**src/rtl/pipe_hazard_ctrl.sv**
```systemverilog
`default_nettype none
// +--------------------------------------------------------------------------+
// | Module   : pipe_hazard_ctrl                                              |
// | Brief    : Stall/flush scheduler and PC redirect control for the 5-stage |
// |            LC-3b pipeline, with saturating stall/flush statistics.       |
// | Revision : 1.0  initial release                                          |
// +--------------------------------------------------------------------------+
module pipe_hazard_ctrl #(
  parameter int CNT_W = 16
) (
  input  logic             clk,
  input  logic             reset,
  input  logic [2:0]       id_sr1,
  input  logic [2:0]       id_sr2,
  input  logic             id_sr2mux_sel,
  input  logic             id_uses_sr1,
  input  logic             id_uses_sr2,
  input  logic             ex_is_load,
  input  logic [2:0]       ex_dr,
  input  logic             imem_read,
  input  logic             imem_resp,
  input  logic             dmem_req,
  input  logic             dmem_resp,
  input  logic             br_taken,
  input  logic [15:0]      br_target,
  output logic             stall_if,
  output logic             stall_id,
  output logic             stall_ex,
  output logic             stall_mem,
  output logic             flush_if_id,
  output logic             flush_id_ex,
  output logic             flush_ex_mem,
  output logic             pc_redirect,
  output logic [15:0]      redirect_pc,
  output logic [CNT_W-1:0] stall_cnt,
  output logic [CNT_W-1:0] flush_cnt
);

  typedef enum logic [0:0] {
    ST_RUN   = 1'b0,
    ST_RPEND = 1'b1
  } state_t;

  localparam logic [CNT_W-1:0] c_CNT_ONE = CNT_W'(1);
  localparam logic [CNT_W-1:0] c_CNT_MAX = {CNT_W{1'b1}};

  state_t           r_state;
  state_t           w_next_state;
  logic [15:0]      r_tgt;
  logic             w_tgt_load;
  logic [CNT_W-1:0] r_stall_cnt;
  logic [CNT_W-1:0] r_flush_cnt;
  logic             w_dstall;
  logic             w_istall;
  logic             w_lu;

  assign w_dstall = dmem_req & ~dmem_resp;
  assign w_istall = imem_read & ~imem_resp;
  assign w_lu     = ex_is_load &
                    ((id_uses_sr1 & (ex_dr == id_sr1)) |
                     (id_uses_sr2 & ~id_sr2mux_sel & (ex_dr == id_sr2)));

  always_comb begin
    w_next_state = r_state;
    w_tgt_load   = 1'b0;
    stall_if     = 1'b0;
    stall_id     = 1'b0;
    stall_ex     = 1'b0;
    stall_mem    = 1'b0;
    flush_if_id  = 1'b0;
    flush_id_ex  = 1'b0;
    flush_ex_mem = 1'b0;
    pc_redirect  = 1'b0;
    redirect_pc  = br_target;
    case (r_state)
      ST_RUN: begin
        if (w_dstall) begin
          stall_if  = 1'b1;
          stall_id  = 1'b1;
          stall_ex  = 1'b1;
          stall_mem = 1'b1;
        end else if (br_taken && !w_istall) begin
          pc_redirect  = 1'b1;
          flush_if_id  = 1'b1;
          flush_id_ex  = 1'b1;
          flush_ex_mem = 1'b1;
        end else if (br_taken) begin
          // Let the outstanding fetch finish; its result is discarded in RPEND.
          stall_if     = 1'b1;
          flush_id_ex  = 1'b1;
          flush_ex_mem = 1'b1;
          w_tgt_load   = 1'b1;
          w_next_state = ST_RPEND;
        end else if (w_istall) begin
          stall_if    = 1'b1;
          flush_if_id = 1'b1;
        end else if (w_lu) begin
          stall_if    = 1'b1;
          stall_id    = 1'b1;
          flush_id_ex = 1'b1;
        end
      end
      ST_RPEND: begin
        redirect_pc = r_tgt;
        flush_if_id = 1'b1;
        if (imem_resp) begin
          pc_redirect  = 1'b1;
          w_next_state = ST_RUN;
        end else begin
          stall_if = 1'b1;
        end
      end
      default: w_next_state = ST_RUN;
    endcase
  end

  always_ff @(posedge clk) begin
    if (reset) begin
      r_state     <= ST_RUN;
      r_tgt       <= 16'h0000;
      r_stall_cnt <= '0;
      r_flush_cnt <= '0;
    end else begin
      r_state <= w_next_state;
      if (w_tgt_load) r_tgt <= br_target;
      if (stall_if && (r_stall_cnt != c_CNT_MAX)) r_stall_cnt <= r_stall_cnt + c_CNT_ONE;
      if (pc_redirect && (r_flush_cnt != c_CNT_MAX)) r_flush_cnt <= r_flush_cnt + c_CNT_ONE;
    end
  end

  assign stall_cnt = r_stall_cnt;
  assign flush_cnt = r_flush_cnt;

endmodule
`default_nettype wire
```
**config.mk**
```make
export PLATFORM = asap7
export DESIGN_NAME = pipe_hazard_ctrl
export DESIGN_NICKNAME = d
export VERILOG_FILES = /design/src/rtl/pipe_hazard_ctrl.sv
export SDC_FILE = /design/constraint.sdc
export NUM_CORES = 1
export LEC_CHECK = 0
export ABC_CLOCK_PERIOD_IN_PS = 955
export BUFFER_PORTS_ARGS = -buffer_cell BUFx4_ASAP7_75t_R
export CAP_MARGIN = 25
export CORE_MARGIN = 1.5
export CORE_UTILIZATION = 51
export CORNER = TC
export CTS_CLUSTER_SIZE = 8
export DETAILED_ROUTE_END_ITERATION = 10
export PLACE_DENSITY_LB_ADDON = 0.15
export SETUP_SLACK_MARGIN = 2.0
export SYNTH_ARGS = -nofsm -noshare
export SYNTH_HDL_FRONTEND = slang
export SYNTH_SLANG_ARGS = --single-unit
```
**constraint.sdc**
```tcl
# times in ps, capacitances in fF
create_clock -name clk -period 955 [get_ports clk]
set_input_delay 191 -clock clk [delete_from_list [all_inputs] [get_ports clk]]
set_output_delay 191 -clock clk [all_outputs]
set_load 2 [all_outputs]
```
### Word level (Yosys, flattened, before mapping)

Index checks and enable logic that the tools add are counted.

* flip-flop bits (word level): 49
* bits of input ports: 36
* output and inout port bits: 56
* word-level logic and storage cells: 61

* $add $sub $neg: 2
* equality and inequality tests: 4
* mux-type cells: 36
* bitwise logic cells: 11
* reduce and logical (&&, ||, !) cells: 4

Operators by type and width (number)
* adder 16 x 1 -> 16 bit, second input constant: 2
* inequality test 16 bit, second input constant: 2
* 2-to-1 mux 1 bit: 31
* 2-to-1 mux 16 bit: 1
* case mux 1 bit (2 select lines): 4
* bitwise AND 1 bit: 6
* equality test 3 bit: 2
* inverter 1 bit: 4
* logical AND 1 bit: 3
* logical NOT 1 bit: 1
* bitwise OR 1 bit: 1

### Depth between registers and ports, before layout

Gate-level depths: netlist of run 1.

* word-level depth: 12
* gate-level depth with buffers: 8
* mapped depth without buffers: 7

### Worst setup path after synthesis of run 1

Ideal clock, no wire load.

* path kind: input to output
* start: input port ex_dr[2]
* end: output port stall_if
* arrival time: 353.8 ps
* required time: 764.0 ps
* slack: 410.2 ps
* stages on the path: 6
* path buffers: 1
* path through: XNOR2x2 -> AND5x1 -> OA211x2 -> BUFx2 -> NOR2x1 -> INVx1

* cells in the longest elaborated chain, start to end: 10
* elaborated cells between the ends (all ways): 12
* classes of those cells: eq/ne: 2; mux: 6; bitwise: 4

Ends and longest elaborated chain
* start, declared: line 19 `input logic [2:0] ex_dr,`
* equality test 3 bit (on tied branches): line 60, 61
* bitwise AND 1 bit (on tied branches): line 60, 61
* bitwise OR 1 bit (*): line 60 `((id_uses_sr1 & (ex_dr == id_sr1)) |`
* bitwise AND 1 bit (*): line 59 `assign w_lu = ex_is_load &`
* 2-to-1 mux 1 bit (*): line 97 `end else if (w_lu) begin`
* 2-to-1 mux 1 bit (*): line 94 `end else if (w_istall) begin`
* 2-to-1 mux 1 bit (*): line 87 `end else if (br_taken) begin`
* 2-to-1 mux 1 bit (*): line 82 `end else if (br_taken && !w_istall) begin`
* 2-to-1 mux 1 bit (*): line 77 `if (w_dstall) begin`
* case mux 1 bit (2 select lines) (*): line 75 `case (r_state)`
* end, declared: line 26 `output logic stall_if,`

Mark *: on every way between the ends. The rest lies on a longest branch, timed or not.

### Worst setup path after layout of run 1

Ends and elaborated chain as after synthesis.

==> flow_summary_export.csv, run 1 <==
group,metric,value,unit
routing,firstDrtPassIters,2,
critical_path,crit_path_top_delay_cell,"AND5x1",
global_route,use_m2,0.150,
finish,layout-drive-gt1-share,0.464,
floorplan,die_h,11.7,µm
critical_path,setup.worst_path.end_class,"output pin",
routing,route.detailed.drc,0,
synth,synth_area,38.7,µm²
routing,postRouteAntennaNets,0,
global_route,track_usage,0.0690,
finish,syn2layout_area_growth,27.0,%
clocking,clock_latency,58,ps
routing,vias,2954,
run_status,status,"completed",
clocking,root_buffer,"BUFx2",
clocking,postCtsSetupRepairBufs,0,
routing,routedWlPerCell,1.73,µm
critical_path,path_max_fanout,6,
finish,fill_cells,406,
global_route,overflow,0,
placed_design,io_buffers,91,
synth,ys_seq_area_frac,0.369,
timing,finClkSkew,6.36,ps
placed_design,dpl_worst_slack,362,ps
timing,slew-limit-headroom,0.141,
placed_design,placedCellCount,446,
clocking,cts_tree,"done",
finish,fin_cells,454,
critical_path,crit_path_frequent_cell,"BUFx4",
finish,final_common_cell,"BUFx4",
critical_path,crit_family,"buffers and inverters",
clocking,clock_sinks,49,
routing,drtIter0Drc,72,
routing,drt_wl_total,784,µm
clocking,cts_max_path_buffers,2,
clocking,cts_buffers,5,
timing,period_minus_slack,591,ps
power_and_ir_drop,peakVddDrop,0.862,mV
clocking,htree_levels,2,
critical_path,startpoint_type,"input pin",
timing,fin_crit_sh,0.619,
timing,worst_slack,364,ps
finish,fin_nets,427,
synth,synth-seq-cells,49,
floorplan,coreArea,72.8,µm²
placed_design,place.gp.congestion,0.544,
timing,fin_setup_tns,0,ps
global_route,grt_max_degree,42,
clocking,path_clk_slew,46,ps
synth,yosysWarningCount,1,
critical_path,critPathKind,"input pin to output pin",
routing,via_per_inst,6.51,
timing,worst_slew_pin_slew,275,ps
critical_path,slowest_delay,43,ps
timing,setup_viol,0,
finish,antennaDiodeCount,0,
global_route,grt_pass1_wl,1.26,mm
synth,netlist_instances,310,
timing,hold_viol,0,
critical_path,arrival,400,ps
run,drv_cap,0,
floorplan,die_w,11.7,µm
critical_path,path_cells,"BUFx4, XNOR2x2, AND5x1, OA211x2, NOR2x1, INVx1, BUFx4",
power_and_ir_drop,leakagePower,49.0,nW
power_and_ir_drop,power.density,2380,nW/µm²
synth,syn_avg_cell_area,0.125,µm²
timing,finalMaxSlewViolations,0,
global_route,use_m4,0.0403,
clocking,cts_resized,0,
global_route,grt_busiest_layer,"M2",
critical_path,cp_num_buf_inv,3,
critical_path,required,764,ps
timing,rsz0062_at_grt,"no",
synth,syn-num-nets,346,
global_route,grt_pass1_vias,2704,
synth,synth_cell_types,25,
floorplan,start_util,0.532,
global_route,gr-usage-m3,0.126,
floorplan,io_pins,92,
timing,fmax,1690,MHz
min_path,hold_class,"flop to flop",
clocking,hold_buffers,0,
placed_design,hpwl,603,µm
floorplan,std_cell_rows,31,
floorplan,dieArea,137,µm²
finish,mostFrequentLayoutCells,"BUFx4 (91), DFFHQNx1 (49), INVx1 (41)",
-- state kept, by name, summed over array words and instances, names as in the netlist --
signal and cells:
flush_cnt 16, r_state 1, r_tgt 16, stall_cnt 16
-- cell usage after synthesis --
cell type	number	area share
NOR3x1	4	0.017
AND5x1	1	0.0030
DFFHQNx1	49	0.37
OA211x2	26	0.078
OR5x1	2	0.0060
AO21x1	8	0.018
AND2x2	9	0.020
OR4x1	12	0.032
OA21x2	25	0.066
XNOR2x2	13	0.054
NOR2x1	11	0.025
AOI211x1	3	0.014
OAI21x1	10	0.030
OR3x1	13	0.029
XNOR2x1	2	0.0090
OR2x2	7	0.016
INVx1	41	0.046
NAND2x1	39	0.088
AO32x1	1	0.0030
AOI21x1	3	0.0090
BUFx3	2	0.0045
AND2x4	2	0.0075
AND4x1	2	0.0053
BUFx2	16	0.030
AND3x1	9	0.020
-- worst paths after layout --
| check | start | endpoint | slack (ps) | cells after the start |
|---|---|---|---|---|
| max reg2reg | r_state | stall_cnt[11] | 586 | 7 |
| min reg2reg | stall_cnt[12] | stall_cnt[12] | 55 | 1 |
| min | stall_cnt[12] | stall_cnt[12] | 55 | 1 |
| max | ex_dr[2] | stall_if | 364 | 7 |
-- per-stage QoR --
step	cell area, µm²	power, mW	hold slack (ps)	utilization
floorplan	38.7	0.0818	54.6	-
global placement	48.6	0.0916	56.3	0.667
detailed placement	48.6	0.0918	56.6	0.667
CTS	49.2	0.118	55.1	0.676
global route	49.2	0.120	56.9	0.676
finish	49.2	0.117	55.1	0.676
-- power breakdown --
group | leakage [nW] | internal, mW | switching (mW)
sequential | 10.8 | 0.0623 | 0.00168
clock | 0.622 | 0.00874 | 0.0196
combinational | 37.6 | 0.0145 | 0.0103
total | 49.0 | 0.0856 | 0.0316
-- cell type report --
| type | count | area, µm² | share of cell area |
|---|---|---|---|
| Tap cell | 62 | 1.81 | 0.0368 |
| Multi-Input combinational cell | 202 | 21.3 | 0.433 |
| Inverter | 41 | 1.79 | 0.0365 |
| Sequential cell | 49 | 14.3 | 0.291 |
| Timing Repair Buffer | 92 | 9.37 | 0.191 |
| Clock inverter | 1 | 0.0729 | 0.00148 |
| Clock buffer | 7 | 0.554 | 0.0113 |
-- worst reg2reg max path: stages, from the launching register on --
cell and delay (ps):
DFFHQNx1 74, INVx1 16, BUFx3 57, NOR2x1 39, OA211x2 57, OAI21x1 53, OR3x1 35, AND3x1 26
-- kinds of logic (layout without fill, tap and decap cells) --
| kind of cell | after synthesis | count (layout) | share of synthesized area |
|---|---|---|---|
| AOI/OAI and AO/OA | 76 | 76 | 0.218 |
| buffers and inverters | 59 | 141 | 0.0810 |
| DFF | 49 | 49 | 0.369 |
| and+or+nand+nor | 111 | 111 | 0.269 |
| xor gates and xnor gates | 15 | 15 | 0.0629 |
-- metal layers --
layer	wire length, µm	part of all wire	up-vias
M1	-	-	1198
M2	304	0.39	1530
M3	342	0.44	177
M4	93	0.12	49
M5	43	0.055	0
M6	0	0	0
M7	0	0	-
Power figures use the tool's default switching activity.
==> run 2: changes to the inputs <==
ABC_CLOCK_PERIOD_IN_PS = 539   (was 955)
CORE_UTILIZATION = 48   (was 51)
clock period = 539 ps   (was 955 ps; I/O delays follow)
==> flow_summary_export.csv, run 2 (same netlist as run 1, synthesis figures left out) <==
group,metric,value,unit
routing,via_per_inst,6.42,
floorplan,dieArea,144,µm²
timing,fmax,2300,MHz
clocking,cts_resized,0,
clocking,clock_sinks,49,
global_route,grt_max_degree,29,
critical_path,crit_end,"stall_if",
floorplan,std_cell_rows,32,
run,drv_cap,0,
routing,drt_wl_total,773,µm
critical_path,crit_start,"r_state",
power_and_ir_drop,leakagePower,50.3,nW
routing,vias,2939,
timing,slew-limit-headroom,0.494,
clocking,root_buffer,"BUFx2",
placed_design,place.gp.congestion,0.545,
critical_path,path_max_fanout,8,
finish,mostFrequentLayoutCells,"BUFx4 (91), DFFHQNx1 (49), INVx1 (41)",
finish,fill_cells,444,
timing,fin_setup_tns,0,ps
timing,worst_slack,105,ps
critical_path,path_cells,"INVx1, NOR2x1, OA211x2, NOR2x1, INVx1, BUFx4",
critical_path,r2r-start,"flush_cnt[0]",
clocking,path_clk_slew,45,ps
clocking,postCtsSetupRepairBufs,0,
power_and_ir_drop,power.density,4720,nW/µm²
global_route,grt_pass1_wl,1.27,mm
critical_path,crit_family,"buffers and inverters",
timing,finalMaxSlewViolations,0,
critical_path,rrSetupSlack,186,ps
global_route,overflow,0,
clocking,hold_buffers,0,
placed_design,io_buffers,91,
finish,final_common_cell,"BUFx4",
finish,fin_nets,429,
timing,fin_crit_sh,0.805,
clocking,htree_levels,2,
floorplan,coreArea,77.4,µm²
timing,worst_slew_pin_slew,162,ps
timing,setup_viol,0,
clocking,cts_max_path_buffers,2,
finish,antennaDiodeCount,0,
routing,postRouteAntennaNets,0,
critical_path,startpoint_type,"flop",
clocking,cts_buffers,5,
timing,rsz0062_at_grt,"no",
critical_path,critical_path_depth,6,
floorplan,start_util,0.500,
floorplan,io_pins,92,
clocking,clock_latency,58,ps
critical_path,r2r_cells,6,
critical_path,crit_path_top_delay_cell,"DFFHQNx1",
critical_path,critPathKind,"flop to output pin",
routing,firstDrtPassIters,3,
timing,finClkSkew,6.23,ps
critical_path,required,431,ps
timing,hold_viol,0,
run_status,status,"completed",
timing,period_minus_slack,434,ps
routing,drtIter0Drc,72,
finish,layout-drive-gt1-share,0.467,
critical_path,cp_num_buf_inv,3,
critical_path,arrival,326,ps
routing,route.detailed.drc,0,
power_and_ir_drop,peakVddDrop,1.58,mV
clocking,cts_tree,"done",
global_route,track_usage,0.0645,
finish,syn2layout_area_growth,29.2,%
min_path,hold_class,"flop to flop",
placed_design,dpl_worst_slack,116,ps
floorplan,die_w,12.0,µm
critical_path,r2r-end,"flush_cnt[14]",
critical_path,slowest_delay,72,ps
critical_path,setup.worst_path.end_class,"output pin",
global_route,grt_pass1_vias,2730,
placed_design,hpwl,610,µm
routing,routedWlPerCell,1.69,µm
floorplan,die_h,12.0,µm
-- run 2: cell types whose count changed in the layout (fill, tap and decap cells not counted), sizes merged --
cell / previous run / this run
BUF: 99 / 102
INV: 42 / 41
-- run 2: where the power goes --
group          total, mW  leakage, nW  switching (mW)  internal, mW
registers          0.113         10.8         0.00300         0.110
clock network     0.0787         1.67          0.0354        0.0434
logic             0.0438         37.8          0.0181        0.0257
-- run 2: how the worst min path moves through the flow --
stage	start	end	slack (ps)	cells after the start
6_report	stall_cnt[12]	stall_cnt[12]	56	1
5_1_grt	stall_cnt[12]	stall_cnt[12]	58	1
4_1_cts	stall_cnt[12]	stall_cnt[12]	56	1
3_5_place_dp	stall_cnt[12]	stall_cnt[12]	57	1
3_3_place_gp	stall_cnt[12]	stall_cnt[12]	57	1
2_1_floorplan	stall_cnt[12]	stall_cnt[12]	55	1
-- run 2: routing by layer --
| metal | routed length [µm] | global-route usage | share of wire |
|---|---|---|---|
| M3 | 333 | 0.116 | 0.43 |
| M5 | 46 | 0.0264 | 0.060 |
| M7 | 0 | 0 | 0 |
| M2 | 306 | 0.139 | 0.40 |
| M4 | 87 | 0.0359 | 0.11 |
| M6 | 0 | 0 | 0 |
-- run 2: layout make-up --
type	instances	area, µm²	area share
timing repair buffer	94	9.55	0.191
multi-input combinational	202	21.3	0.426
inverter	41	1.79	0.0359
tap	64	1.87	0.0373
clock buffer	8	1.21	0.0242
sequential	49	14.3	0.286
-- run 2: stage by stage --
stage | instance area (µm²) | util | cells | power (mW) | hold WS [ps]
after global placement | 48.8 | 0.630 | 450 | 0.162 | 56.6
after floorplan | 38.7 | - | 310 | 0.145 | 54.6
final | 50.0 | 0.646 | 458 | 0.236 | 56.4
after CTS | 50.0 | 0.646 | 458 | 0.237 | 55.9
after detailed placement | 48.8 | 0.630 | 450 | 0.163 | 57.3
after global routing | 50.0 | 0.646 | 458 | 0.242 | 58.0
-- run 2: worst reg2reg max path, stage by stage, from the launching register on --
cell and delay [ps]:
DFFHQNx1 75, OR4x1 47, OR5x1 58, OR4x1 63, OR4x1 54, OAI21x1 15
OA211x2 28
==> run 3: changes to the inputs <==
ABC_AREA = 1   (was default)
ABC_CLOCK_PERIOD_IN_PS = 380   (was 539)
CORE_UTILIZATION = 50   (was 48)
clock period = 380 ps   (was 539 ps; I/O delays follow)
==> flow_summary_export.csv, run 3 <==
group,metric,value,unit
run_status,status,"completed",
power_and_ir_drop,pwr-share-comb,0.212,
floorplan,coreArea,101,µm²
critical_path,setup.worst_path.end_class,"output pin",
global_route,grt_max_degree,34,
timing,worst_slew_pin_slew,110,ps
global_route,grt_busiest_layer,"M2",
synth,syn_avg_cell_area,0.123,µm²
synth,yosysWarningCount,1,
synth,ys_top_cells_by_count,"NOR2x1 (58), INVx1 (52), DFFHQNx1 (49)",
clocking,cts_max_path_buffers,2,
critical_path,path_max_fanout,5,
routing,routedWlPerCell,1.61,µm
global_route,gr-usage-m3,0.132,
power_and_ir_drop,pwr-share-clk,0.338,
clocking,cts_buffers,5,
finish,ff_latch_area,14.3,µm²
timing,finClkSkew,6.80,ps
routing,via_per_inst,6.00,
power_and_ir_drop,p_int,260,µW
run,drv_cap,0,
timing,finalMaxSlewViolations,0,
finish,fin_nets,539,
placed_design,io_buffers,91,
finish,layout-drive-gt1-share,0.357,
synth,synth_area,51.3,µm²
timing,setup_viol,0,
timing,rsz0062_at_grt,"no",
critical_path,arrival,282,ps
finish,mostFrequentLayoutCells,"BUFx4 (91), NOR2x1 (58), INVx1 (52)",
finish,antennaDiodeCount,0,
placed_design,hpwl,742,µm
synth,synth_compound_area_frac,0.215,
clocking,clock_latency,59,ps
clocking,cts_tree,"done",
synth,yosys-top-cells-area,"DFFHQNx1 (28%), NOR2x1 (9.9%), AOI21x1 (8.0%)",
synth,synth_cell_types,31,
min_path,hold_class,"input pin to flop",
clocking,htree_levels,2,
finish,syn2layout_area_growth,22.0,%
floorplan,die_w,13.1,µm
routing,route.detailed.drc,0,
synth,syn-num-nets,454,
power_and_ir_drop,power.share.switching,0.265,
timing,period_minus_slack,358,ps
finish,stdcell_area,62.5,µm²
floorplan,io_pins,92,
routing,vias,3470,
timing,fin_setup_tns,0,ps
synth,netlist_instances,418,
floorplan,dieArea,172,µm²
power_and_ir_drop,power_switching,93.6,µW
critical_path,r2r_cells,8,
floorplan,start_util,0.508,
power_and_ir_drop,p_seq_frac,0.449,
synth,ys_seq_area_frac,0.279,
finish,fill_cells,597,
global_route,grt_pass1_vias,3422,
global_route,use_m2,0.151,
synth,synth.largest_area_cell,"DFFHQNx1",
min_path,min_path_cells,4,
synth,synth-main-ff-cell,"DFFHQNx1",
synth,synth-seq-cells,49,
floorplan,std_cell_rows,37,
clocking,postCtsSetupRepairBufs,0,
clocking,path_clk_slew,49,ps
placed_design,dpl_cell_area,61.2,µm²
synth,synth_comb_area_leader,"simple AND/OR/NAND/NOR gates",
synth,synth-adder-area-share,0,
synth,synth_simple_gate_area_share,0.325,
synth,synthArstFlopShare,0,
clocking,clock_sinks,49,
finish,final_common_cell,"BUFx4",
global_route,use_m4,0.0205,
timing,fin_crit_sh,0.943,
floorplan,die_h,13.1,µm
routing,drtIter0Drc,78,
timing,slew-limit-headroom,0.655,
clocking,root_buffer,"BUFx2",
routing,postRouteAntennaNets,0,
critical_path,critPathKind,"flop to output pin",
routing,firstDrtPassIters,2,
global_route,grt_pass1_wl,1.58,mm
global_route,overflow,0,
critical_path,startpoint_type,"flop",
timing,fmax,2790,MHz
global_route,track_usage,0.0667,
synth,yosysMostFrequentCell,"NOR2x1",
routing,drt_wl_total,932,µm
power_and_ir_drop,peakVddDrop,2.35,mV
power_and_ir_drop,leakagePower,59.0,nW
synth,yosysTopAreaCellShare,0.279,
timing,hold_viol,0,
placed_design,place.gp.congestion,0.523,
critical_path,required,304,ps
power_and_ir_drop,power.density,5650,nW/µm²
synth,synth_xor_area_frac,0.0813,
finish,multi_input_area,31.9,µm²
## run 3: timing repair
action                                  in CTS  in global routing
resized for setup                            0                  2
hold buffers                                 0                  0
endpoints found under the setup margin       0                  6
## run 3: layout make-up
type / instances / area share
well taps: 74 / 0.0345
clock buffers: 8 / 0.0210
repair buffers: 98 / 0.161
multi-input cells: 289 / 0.509
flip-flops and latches: 49 / 0.228
inverters: 60 / 0.0462
## run 3: cell families after synthesis
family / Yosys count
AO/OA/AOI/OAI: 103
flip-flops: 49
XOR/XNOR: 26
buffers and inverters: 80
AND/OR/NAND/NOR: 160
## run 3: final timing paths
check,start,end,slack (ps)
min,reset,flush_cnt[4],53
max reg2reg,stall_cnt[0],stall_cnt[7],49
min reg2reg,flush_cnt[15],flush_cnt[15],53
max,r_state,stall_if,22
## run 3: stage by stage
stage	util	hold WS (ps)	worst slack (ps)	std cells	power, mW
floorplan	-	52.3	69.3	418	0.218
global placement	0.607	53.6	58.0	570	0.242
detailed placement	0.607	54.3	56.7	570	0.242
CTS	0.620	53.2	10.3	578	0.357
global route	0.620	50.7	8.47	578	0.363
finish	0.620	52.8	21.6	578	0.354
## run 3: worst max-delay path: stages, from the launching register on
cell      delay [ps]
DFFHQNx1          88
INVx3             23
NOR2x2            18
INVx1             17
AND3x1            30
OAI21x1           17
BUFx4             31
## run 3: power by group through the flow
stage | clock (mW) | combinational (mW) | sequential, mW
after global placement | 0 | 0.0756 | 0.166
after CTS | 0.122 | 0.0761 | 0.159
after global routing | 0.126 | 0.0788 | 0.159
after floorplan | 0 | 0.0525 | 0.166
final | 0.120 | 0.0751 | 0.159
after detailed placement | 0 | 0.0760 | 0.166
## run 3: metal layers
metal	wire length, µm	vias up
M7	0	-
M1	-	1471
M6	0	0
M5	45	0
M3	448	159
M4	57	55
M2	379	1785
